**config.mk**
```make
export PLATFORM = asap7
export DESIGN_NAME = serial_add4
export DESIGN_NICKNAME = d
export VERILOG_FILES = /design/src/rtl/serial_add4.sv
export SDC_FILE = /design/constraint.sdc
export NUM_CORES = 1
export LEC_CHECK = 0
export BUFFER_PORTS_ARGS = -buffer_cell BUFx4_ASAP7_75t_R
export CAP_MARGIN = 30
export CORE_AREA = 2 2 6.2 9.5
export CORNER = BC
export DETAILED_ROUTE_END_ITERATION = 8
export DIE_AREA = 0 0 8.2 11.5
export PLACE_DENSITY_LB_ADDON = 0.3
export SLEW_MARGIN = 20
export SYNTH_ARGS = -nofsm -noshare
export SYNTH_HDL_FRONTEND = slang
export SYNTH_SLANG_ARGS = --single-unit
```
**constraint.sdc**
```tcl
# times in ps, capacitances in fF
create_clock -name clk -period 195 [get_ports clk]
set_input_delay 48.75 -clock clk [delete_from_list [all_inputs] [get_ports clk]]
set_output_delay 48.75 -clock clk [all_outputs]
set_load 0.5 [all_outputs]
```
**src/rtl/serial_add4.sv**
```systemverilog
// Bit-serial unsigned adder: one full-adder cell and a carry flop are reused
// over WIDTH clocks, LSB first, behind a START/BUSY/DONE handshake.
//
// state | meaning
// IDLE  | waiting for start; sum/cout hold the last result
// RUN   | one operand bit pair consumed per clock, LSB first
// FIN   | result just published, done high; start here restarts at once
module serial_add4 #(
  parameter int WIDTH = 4
) (
  input  logic             clk,
  input  logic             rst_n,
  input  logic             start,
  input  logic [WIDTH-1:0] a,
  input  logic [WIDTH-1:0] b,
  output logic             busy,
  output logic             done,
  output logic [WIDTH-1:0] sum,
  output logic             cout
);

  localparam int CW = (WIDTH > 1) ? $clog2(WIDTH) : 1;
  localparam logic [CW-1:0] LAST = CW'(WIDTH - 1);

  typedef enum logic [1:0] {IDLE, RUN, FIN} state_t;

  state_t           state, state_nxt;
  logic [WIDTH-1:0] sa, sb, ps;
  logic             c;
  logic [CW-1:0]    cnt;
  logic             s, c_nxt, last, load;

  assign s     = sa[0] ^ sb[0] ^ c;
  assign c_nxt = (sa[0] & sb[0]) | (sa[0] & c) | (sb[0] & c);
  assign last  = (state == RUN) && (cnt == LAST);
  // start is honoured in IDLE and FIN only; during RUN it is ignored
  assign load  = start && (state != RUN);
  assign busy  = (state == RUN);

  always_comb begin
    state_nxt = state;
    case (state)
      IDLE:    if (start) state_nxt = RUN;
      RUN:     if (cnt == LAST) state_nxt = FIN;
      FIN:     state_nxt = start ? RUN : IDLE;
      default: state_nxt = IDLE;
    endcase
  end

  always_ff @(posedge clk or negedge rst_n) begin
    if (!rst_n) begin
      state <= IDLE;
      sa    <= '0;
      sb    <= '0;
      ps    <= '0;
      c     <= 1'b0;
      cnt   <= '0;
      done  <= 1'b0;
      sum   <= '0;
      cout  <= 1'b0;
    end else begin
      state <= state_nxt;
      done  <= last;
      if (load) begin
        sa  <= a;
        sb  <= b;
        ps  <= '0;
        c   <= 1'b0;
        cnt <= '0;
      end else if (state == RUN) begin
        sa  <= sa >> 1;
        sb  <= sb >> 1;
        ps  <= {s, ps[WIDTH-1:1]};
        c   <= c_nxt;
        cnt <= cnt + CW'(1);
      end
      // publish on the same edge that raises done, including the final bit
      if (last) begin
        sum  <= {s, ps[WIDTH-1:1]};
        cout <= c_nxt;
      end
    end
  end

endmodule

```
==> metrics.txt, run 1 <==
Yosys warnings=1; critical-path cell list=INVx3 -> NAND2x2 -> INVx2 -> BUFx4; Slowest Stage Delay on Critical Path=56 ps; global-route wire length before repair=482 um; synth-to-layout area growth=24.02%; DRT Pass-1 Iters=4; worst skew pair latency=34 ps; sequential cell area=8.340 um^2; DR vias/cell=5.409; register area share after synthesis=51.25%; Max VDD drop=0.009166 V; relative slew slack=83.31%; Final Max Slew Viols=0; total routed wirelength=285 um; unrepaired setup endpoints after global routing=no; clk slew on worst S/H paths=26 ps; GRT Total Usage=3.758%; run status=finished clean; max-capacitance violation count=0; core area=29.92 um^2; critical path arrival=137 ps; r2r endpoint=sb[1]; worst-path fanout max=4; DRC=0; highest achievable clock rate=5385 MHz; Die W=8.200 um; startpoint types=register; hpwl dp=215.7 um; Die Span Y=11.50 um; CTS buffer count=3; Seq cells post-synth=22; Buffers & Inverters on Critical Path=3; Setup Skew=2.365 ps; CP Capture Type=output pin; Multi-input gate area=5.963 um^2; WL/cell=1.439 um; reg2reg path depth=4; row cnt=27; PortBufs=17; Crit-path slowest cell=DFFASRHQNx1; vias in the first global route=1,069; pre-CTS setup slack=45.52 ps; share of layout cells above drive strength 1=31.25%; Antenna Cells=0; HP Class=input pin to asynchronous set/reset pin; most frequent cells in the layout=22 x DFFASRHQNx1, 22 x TIEHIx1, 19 x INVx1; via count=1,071; largest net degree at the start of global routing=23; M3 wire len=152 um; Synth Area per Inst=0.1535 um^2; routability cong.=0.5265; fin crit period=185.7 ps; synthesized cell area=16.27 um^2; Crit path max-delay family=flip-flops; Leakage=8.469 nW; setup tns final=0 ps; reg2reg start=state[0]; gate count after technology mapping=106; Least-Margin Pin Slew=53.41 ps; root buffer cell=BUFx2; M2 WL=94 um; final worst slack=9.299 ps; Starting Density=54.39%; synth unique cells=24; Worst Path Required=146 ps; minimum hold slack=16.27 ps; DRT antenna net count=0; Final nets=158; full die area=94.30 um^2; clk buf depth=2; DR iter-0 viols=62; Power Density=40,620 nW/um^2; reg-to-reg slack, setup=42 ps; M4 WL=28 um; kind of critical path=register to output pin; Yosys top cell area share=51.25%; fillers=151; final setup fails=0; # IOs=18; CTS tree=done; clock sinks=22; synth top area cells=DFFASRHQNx1 51%, INVx1 5.4%, NOR2x1 3.8%; Max H-tree Level=1; setup bufs post-CTS=0; leading area contributor after synthesis=DFFASRHQNx1; final period utilization=95.23%; total global routing overflow=0; Hold Vio Cnt, Final=0
-- cells in the mapped netlist, drive strengths merged --
master     number
AND4            5
AO21            6
AO221           6
AOI21           5
BUF             6
DFFASRHQN      22
FA              1
INV            23
NAND2           3
NOR2            7
OA21            6
OA211           4
OAI21           4
OAI22           1
OR2             4
OR4             1
TIEHI           1
XOR2            1
-- sequential cells by signal, indices dropped and copies added (netlist names) --
name	flops
c	1
sb	4
cnt	2
state	2
sa	4
ps	3
sum	4
done	1
cout	1
-- layout make-up --
| type | count | share of cell area, % |
|---|---|---|
| Sequential cell | 22 | 41.33 |
| Multi-Input combinational cell | 54 | 29.55 |
| Timing Repair Buffer | 20 | 9.899 |
| Tap cell | 54 | 7.803 |
| Inverter | 23 | 5.564 |
| Tie cell | 22 | 4.769 |
| Clock buffer | 3 | 1.084 |
-- where the power goes --
| group | internal, mW | switching, mW |
|---|---|---|
| Clock | 0.0212 | 0.0487 |
| Sequential | 0.282 | 0.0713 |
| Combinational | 0.213 | 0.183 |
| Total | 0.517 | 0.303 |
-- layer usage --
metal,share of wire [%],GRT usage (%),vias to the layer above
M4,9.8,1.471,11
M5,3.5,1.262,0
M7,0,0,-
M3,53,7.935,70
M2,33,7.538,589
M1,-,-,401
M6,0,0,0
-- worst reg2reg max path: stages, from the launching register on --
cell         delay, ps
DFFASRHQNx1         56
INVx3               12
BUFx3               24
AO221x2             34
OA21x2              16
-- what timing repair did --
action,CTS,global route
hold buffers,0,0
endpoints found under the hold margin,0,0
endpoints found under the setup margin,0,1
resized for setup,0,1
-- cells by family after synthesis --
logic type	after synthesis	synth area share, %
other	1	0.2688
AO/OA/AOI/OAI	32	22.76
buffers and inverters	29	11.83
flip-flops	22	51.25
AND/OR/NAND/NOR	20	11.65
adder cells (fa/ha/maj)	1	1.254
XOR/XNOR	1	0.9857
-- worst max-delay path by stage --
stage | start | endpoint | slack (ps) | cells past startpoint
floorplan | sa[0] | sum[3] | 53 | 4
global placement | sa[0] | sum[3] | 49 | 4
detailed placement | sa[0] | sum[3] | 46 | 4
CTS | state[0] | busy | 6 | 4
global route | state[0] | busy | 4 | 4
finish | state[0] | busy | 9 | 4
-- stage by stage --
stage	cell area [um^2]	util (%)	cells	power [mW]
after floorplan	17.19	-	127	0.6690
after global placement	19.95	66.67	195	0.7474
after detailed placement	19.95	66.67	195	0.7554
after CTS	20.16	67.40	198	0.8217
after global routing	20.18	67.45	198	0.8523
final	20.18	67.45	198	0.8196
Note: power is estimated with default switching activity, not from simulation.
==> run 2: changes to the inputs <==
--- a/config.mk
+++ b/config.mk
@@ -12,6 +12,7 @@
 export DETAILED_ROUTE_END_ITERATION = 8
 export DIE_AREA = 0 0 8.2 11.5
 export PLACE_DENSITY_LB_ADDON = 0.3
+export REMOVE_ABC_BUFFERS = 1
 export SLEW_MARGIN = 20
 export SYNTH_ARGS = -nofsm -noshare
 export SYNTH_HDL_FRONTEND = slang
==> run 2 against run 1 <==
Against the previous run: die area unchanged; global-route usage up 0.051 points; total power up 3.4%; clock skew up 1.5 ps; routed wire length down 0.35%; final cell count up 0.51%; critical path depth unchanged; non-clock buffer count unchanged; flip-flop and latch count unchanged; largest cell class unchanged.
==> metrics.txt, run 2 (same netlist as run 1, synthesis figures left out) <==
GRT Total Usage=3.809% (was 3.758%); total routed wirelength=284 um (was 285 um); CP startpoint=state[0] (unchanged); Multi-input gate area=5.963 um^2 (unchanged); clk buf depth=2 (unchanged); Top Registers=sa (4), sb (4), sum (4) (unchanged); total global routing overflow=0 (unchanged); CP Capture Type=output pin (unchanged); row cnt=27 (unchanged); DRT Pass-1 Iters=2 (was 4); DR vias/cell=5.508 (was 5.409); PortBufs=17 (unchanged); routability cong.=0.5194 (was 0.5265); run status=finished clean (unchanged); startpoint types=register (unchanged); vias in the first global route=1,031 (was 1,069); Internal=0.5397 mW (was 0.5168 mW); fillers=167 (was 151); most frequent cells in the layout=22 x DFFASRHQNx1, 22 x TIEHIx1, 19 x INVx1 (unchanged); Finished Layout Cells=199 (was 198); Max H-tree Level=1 (unchanged); DRC=0 (unchanged); kind of critical path=register to output pin (unchanged); share of layout cells above drive strength 1=31.72% (was 31.25%); WL/cell=1.427 um (was 1.439 um); root buffer cell=BUFx2 (unchanged); Cells after DPL=195 (unchanged); Worst Path Required=146 ps (about the same); combinational power share=46.7% (was 48.3%); Die Span Y=11.50 um (unchanged); fin crit period=188.7 ps (was 185.7 ps); unrepaired setup endpoints after global routing=no (unchanged); max-capacitance violation count=0 (unchanged); reg2reg start=sa[0] (was state[0]); highest achievable clock rate=5299 MHz (was 5385 MHz); sequential cell area=8.340 um^2 (unchanged); DRT antenna net count=0 (unchanged); global-route track usage on M3=7.714% (was 7.935%); Sequential Power Share=41.7% (was 43.2%); worst-path fanout max=4 (unchanged); relative slew slack=83.97% (was 83.31%); net switching power=0.3076 mW (was 0.3028 mW); Power Density=41,630 nW/um^2 (was 40,620 nW/um^2); Final Max Slew Viols=0 (unchanged); Setup Skew=3.861 ps (was 2.365 ps); setup bufs post-CTS=0 (unchanged); final setup fails=0 (unchanged); full die area=94.30 um^2 (unchanged); # IOs=18 (unchanged); largest net degree at the start of global routing=23 (unchanged); Buffers & Inverters on Critical Path=3 (unchanged); Max VDD drop=0.008811 V (was 0.009166 V); critical-path cell list=INVx3 -> NAND2x2 -> INVx2 -> BUFx4 (unchanged); Die W=8.200 um (unchanged); Sw Ratio=36.30% (was 36.95%); routing usage on M4=1.731% (was 1.471%); hpwl dp=215.7 um (unchanged); Crit-path slowest cell=DFFASRHQNx1 (unchanged); clk slew on worst S/H paths=29 ps (was 26 ps); global route hottest layer=M3 (unchanged); critical path arrival=140 ps (was 137 ps); HP Class=input pin to asynchronous set/reset pin (unchanged); Crit path max-delay family=flip-flops (unchanged); M2 usage in global routing=7.190% (was 7.538%); synth-to-layout area growth=25.09% (was 24.02%); CTS tree=done (unchanged); Final nets=158 (unchanged); CTS buffer count=3 (unchanged); core area=29.92 um^2 (unchanged); Slowest Stage Delay on Critical Path=57 ps (was 56 ps); Least-Margin Pin Slew=51.30 ps (was 53.41 ps); Starting Density=54.39% (unchanged); worst skew pair latency=36 ps (was 34 ps); global-route wire length before repair=476 um (was 482 um); clock sinks=22 (unchanged); CTS Hold Bufs=0 (unchanged); via count=1,096 (was 1,071); setup tns final=0 ps (unchanged); final period utilization=96.77% (was 95.23%); DR iter-0 viols=64 (was 62); Hold Vio Cnt, Final=0 (unchanged); Final Power=0.8473 mW (was 0.8196 mW); Clock power frac=11.6% (was 8.5%); Antenna Cells=0 (unchanged); Leakage=8.621 nW (was 8.469 nW)
-- run 2: changes by cell type in the layout (fill, tap and decap cells not counted) --
cell | before | now
BUFx8 | 0 | 1
-- run 2: power groups by stage --
stage	logic, mW	clock network (mW)	registers (mW)
4_1_cts	0.397	0.0972	0.354
3_3_place_gp	0.391	0	0.357
6_report	0.396	0.0979	0.354
5_1_grt	0.416	0.104	0.360
3_5_place_dp	0.396	0	0.359
2_1_floorplan	0.286	0	0.357
-- run 2: layout make-up --
class	instances	area share, %
sequential	22	40.97
multi-input combinational	54	29.30
timing repair buffer	20	9.814
tap	54	7.736
inverter	23	5.516
tie	22	4.728
clock buffer	4	1.934
-- run 2: final timing paths --
check	end	slack [ps]	cells past startpoint
max	busy	6	4
min	sum[3]	15	1
max reg2reg	sum[3]	40	4
min reg2reg	ps[1]	40	1
max in group asynchronous	ps[2]	168	1
min in group clk	sa[3]	35	2
-- run 2: per-stage QoR --
step,hold WS [ps],instance area (um^2),utilization (%),worst slack [ps]
floorplan,31.85,16.37,-,18.56
global placement,39.18,19.95,66.67,47.05
detailed placement,39.58,19.95,66.67,43.22
CTS,15.84,20.34,67.98,3.561
global route,14.70,20.35,68.03,0.5864
finish,15.35,20.35,68.03,6.301
-- run 2: layer usage --
metal	up-vias	wire length, um
M5	0	16
M7	-	0
M1	402	-
M6	0	0
M3	57	148
M4	12	25
M2	625	94
-- run 2: repair_timing --
action	4_1_cts	5_1_grt
hold endpoints to repair	0	0
endpoints found under the setup margin	0	1
resized for setup	0	1
==> run 3: changes to the inputs <==
--- a/config.mk
+++ b/config.mk
@@ -5,13 +5,16 @@
 export SDC_FILE = /design/constraint.sdc
 export NUM_CORES = 1
 export LEC_CHECK = 0
+export ABC_CLOCK_PERIOD_IN_PS = 195
 export BUFFER_PORTS_ARGS = -buffer_cell BUFx4_ASAP7_75t_R
 export CAP_MARGIN = 30
-export CORE_AREA = 2 2 6.2 9.5
+export CELL_PAD_IN_SITES_DETAIL_PLACEMENT = 2
+export CELL_PAD_IN_SITES_GLOBAL_PLACEMENT = 2
+export CORE_AREA = 2 2 7.1 11
 export CORNER = BC
 export DETAILED_ROUTE_END_ITERATION = 8
-export DIE_AREA = 0 0 8.2 11.5
-export PLACE_DENSITY_LB_ADDON = 0.3
+export DIE_AREA = 0 0 9.1 13
+export PLACE_DENSITY_LB_ADDON = 0.2
 export REMOVE_ABC_BUFFERS = 1
 export SLEW_MARGIN = 20
 export SYNTH_ARGS = -nofsm -noshare
==> run 3 against run 2 <==
Against the previous run: sequential power barely moved; clock-buffer cell count fell by 1; via count fell by 1.1%; combinational power rose by 5%; total power down 0.24%; die area rose by 25%; critical path type unchanged; design area grew 2.1%.
==> metrics.txt, run 3 (same netlist as run 1, synthesis figures left out) <==
run status=finished clean (unchanged); total routed wirelength=343 um (was 284 um); Die Span Y=13 um (was 11.50 um); M4 WL=24 um (was 25 um); WL/cell=1.618 um (was 1.427 um); global-route wire length before repair=550 um (was 476 um); M3 wire len=197 um (was 148 um); CTS tree=done (unchanged); kind of critical path=register to output pin (unchanged); Finished Layout Cells=212 (was 199); core area=43.39 um^2 (was 29.92 um^2); Worst Path Required=146 ps (about the same); largest net degree at the start of global routing=23 (unchanged); worst skew pair latency=37 ps (was 36 ps); Starting Density=37.50% (was 54.39%); relative slew slack=83.33% (was 83.97%); total global routing overflow=0 (unchanged); GRT Total Usage=3.725% (was 3.809%); PortBufs=17 (unchanged); row cnt=32 (was 27); # IOs=18 (unchanged); DRT Pass-1 Iters=2 (unchanged); highest achievable clock rate=5293 MHz (was 5299 MHz); Die W=9.100 um (was 8.200 um); DR iter-0 viols=39 (was 64); Cells after DPL=205 (was 195); HP Class=input pin to asynchronous set/reset pin (unchanged); clock sinks=22 (unchanged); via count=1,084 (was 1,096); critical-path cell list=INVx3 -> NAND2x2 -> INVx1 -> BUFx4 (was INVx3 -> NAND2x2 -> INVx2 -> BUFx4); final setup fails=0 (unchanged); setup tns final=0 ps (unchanged); DRT antenna net count=0 (unchanged); Leakage=8.838 nW (was 8.621 nW); reg2reg path depth=4 (unchanged); share of layout cells above drive strength 1=32.43% (was 31.72%); M2 WL=110 um (was 94 um); # resized after CTS=0 (unchanged); synth-to-layout area growth=27.78% (was 25.09%); Crit-path slowest cell=DFFASRHQNx1 (unchanged); clk slew on worst S/H paths=31 ps (was 29 ps); most frequent cells in the layout=22 x DFFASRHQNx1, 22 x TIEHIx1, 20 x INVx1 (was 22 x DFFASRHQNx1, 22 x TIEHIx1, 19 x INVx1); Max VDD drop=0.009641 V (was 0.008811 V); Least-Margin Pin Slew=53.35 ps (was 51.30 ps); full die area=118.3 um^2 (was 94.30 um^2); critical path arrival=140 ps (about the same); DRC=0 (unchanged); final period utilization=96.88% (was 96.77%); DR vias/cell=5.113 (was 5.508); worst-path fanout max=3 (was 4); CP Capture Type=output pin (unchanged); root buffer cell=BUFx2 (unchanged); Power Density=40,660 nW/um^2 (was 41,630 nW/um^2); CTS buffer count=3 (unchanged); max-capacitance violation count=0 (unchanged); routability cong.=0.4961 (was 0.5194); vias in the first global route=1,152 (was 1,031); Max H-tree Level=1 (unchanged); Setup Skew=4.732 ps (was 3.861 ps); clk buf depth=2 (unchanged); Slowest Stage Delay on Critical Path=53 ps (was 57 ps); Final Max Slew Viols=0 (unchanged); unrepaired setup endpoints after global routing=no (unchanged); Final nets=161 (was 158); Antenna Cells=0 (unchanged); hpwl dp=266.4 um (was 215.7 um); Hold Vio Cnt, Final=0 (unchanged); Top Registers=sa (4), sb (4), sum (4) (unchanged); fin crit period=188.9 ps (was 188.7 ps); startpoint types=register (unchanged)
==> run 3: critical path, delay by kind of cell, from the launching register on <==
| family | cells | cell delay (ps) |
|---|---|---|
| DFF | 1 | 53 |
| buffers and inverters | 3 | 39 |
| and+or+nand+nor | 1 | 10 |
==> run 3: power by group <==
| part | total [mW] | internal [mW] | switching (mW) |
|---|---|---|---|
| clock network | 0.0789 | 0.0240 | 0.0549 |
| logic | 0.414 | 0.222 | 0.192 |
| registers | 0.352 | 0.282 | 0.0696 |
| total | 0.845 | 0.529 | 0.317 |
==> run 3: timing repair <==
item,4_1_cts,5_1_grt
setup endpoints to repair,0,1
setup buffers,0,3
hold buffers,0,0
hold endpoints to repair,0,0
==> run 3: layout make-up <==
class | count | area [um^2]
clock buffers | 3 | 0.2187
clock inverters | 1 | 0.07290
fillers | 285 | 22.60
inverters | 23 | 1.108
multi-input cells | 54 | 5.963
flip-flops and latches | 22 | 8.340
well taps | 64 | 1.866
tie cells | 22 | 0.9623
repair buffers | 23 | 2.260
==> run 3: metrics by stage <==
step | power [mW] | hold slack [ps] | util [%] | worst slack (ps) | cell area (um^2)
CTS | 0.8418 | 14.36 | 47.31 | 1.369 | 20.53
finish | 0.8453 | 12.84 | 47.92 | 6.084 | 20.79
global placement | 0.7519 | 39.38 | 46.64 | 45.50 | 20.24
global route | 0.8810 | 12.73 | 47.92 | 0.9185 | 20.79
floorplan | 0.6434 | 31.85 | - | 18.56 | 16.37
detailed placement | 0.7652 | 40.01 | 46.64 | 41.01 | 20.24
==> run 3: worst paths after layout <==
check | startpoint | to | slack [ps]
setup / recovery | state[0] | busy | 6
hold / removal | rst_n | sum[3] | 13
setup reg to reg | state[1] | sum[3] | 37
hold reg to reg | sum[2] | sum[2] | 40
max in group asynchronous | rst_n | ps[2] | 166
min in group clk | a[3] | sa[3] | 33
==> run 3: routing by layer <==
layer  vias to the layer above  global-route usage, %
M7                           -                      0
M6                           0                      0
M5                           2                  1.268
M4                          12                  1.353
M3                          35                  8.677
M2                         627                  6.513
M1                         408                      -
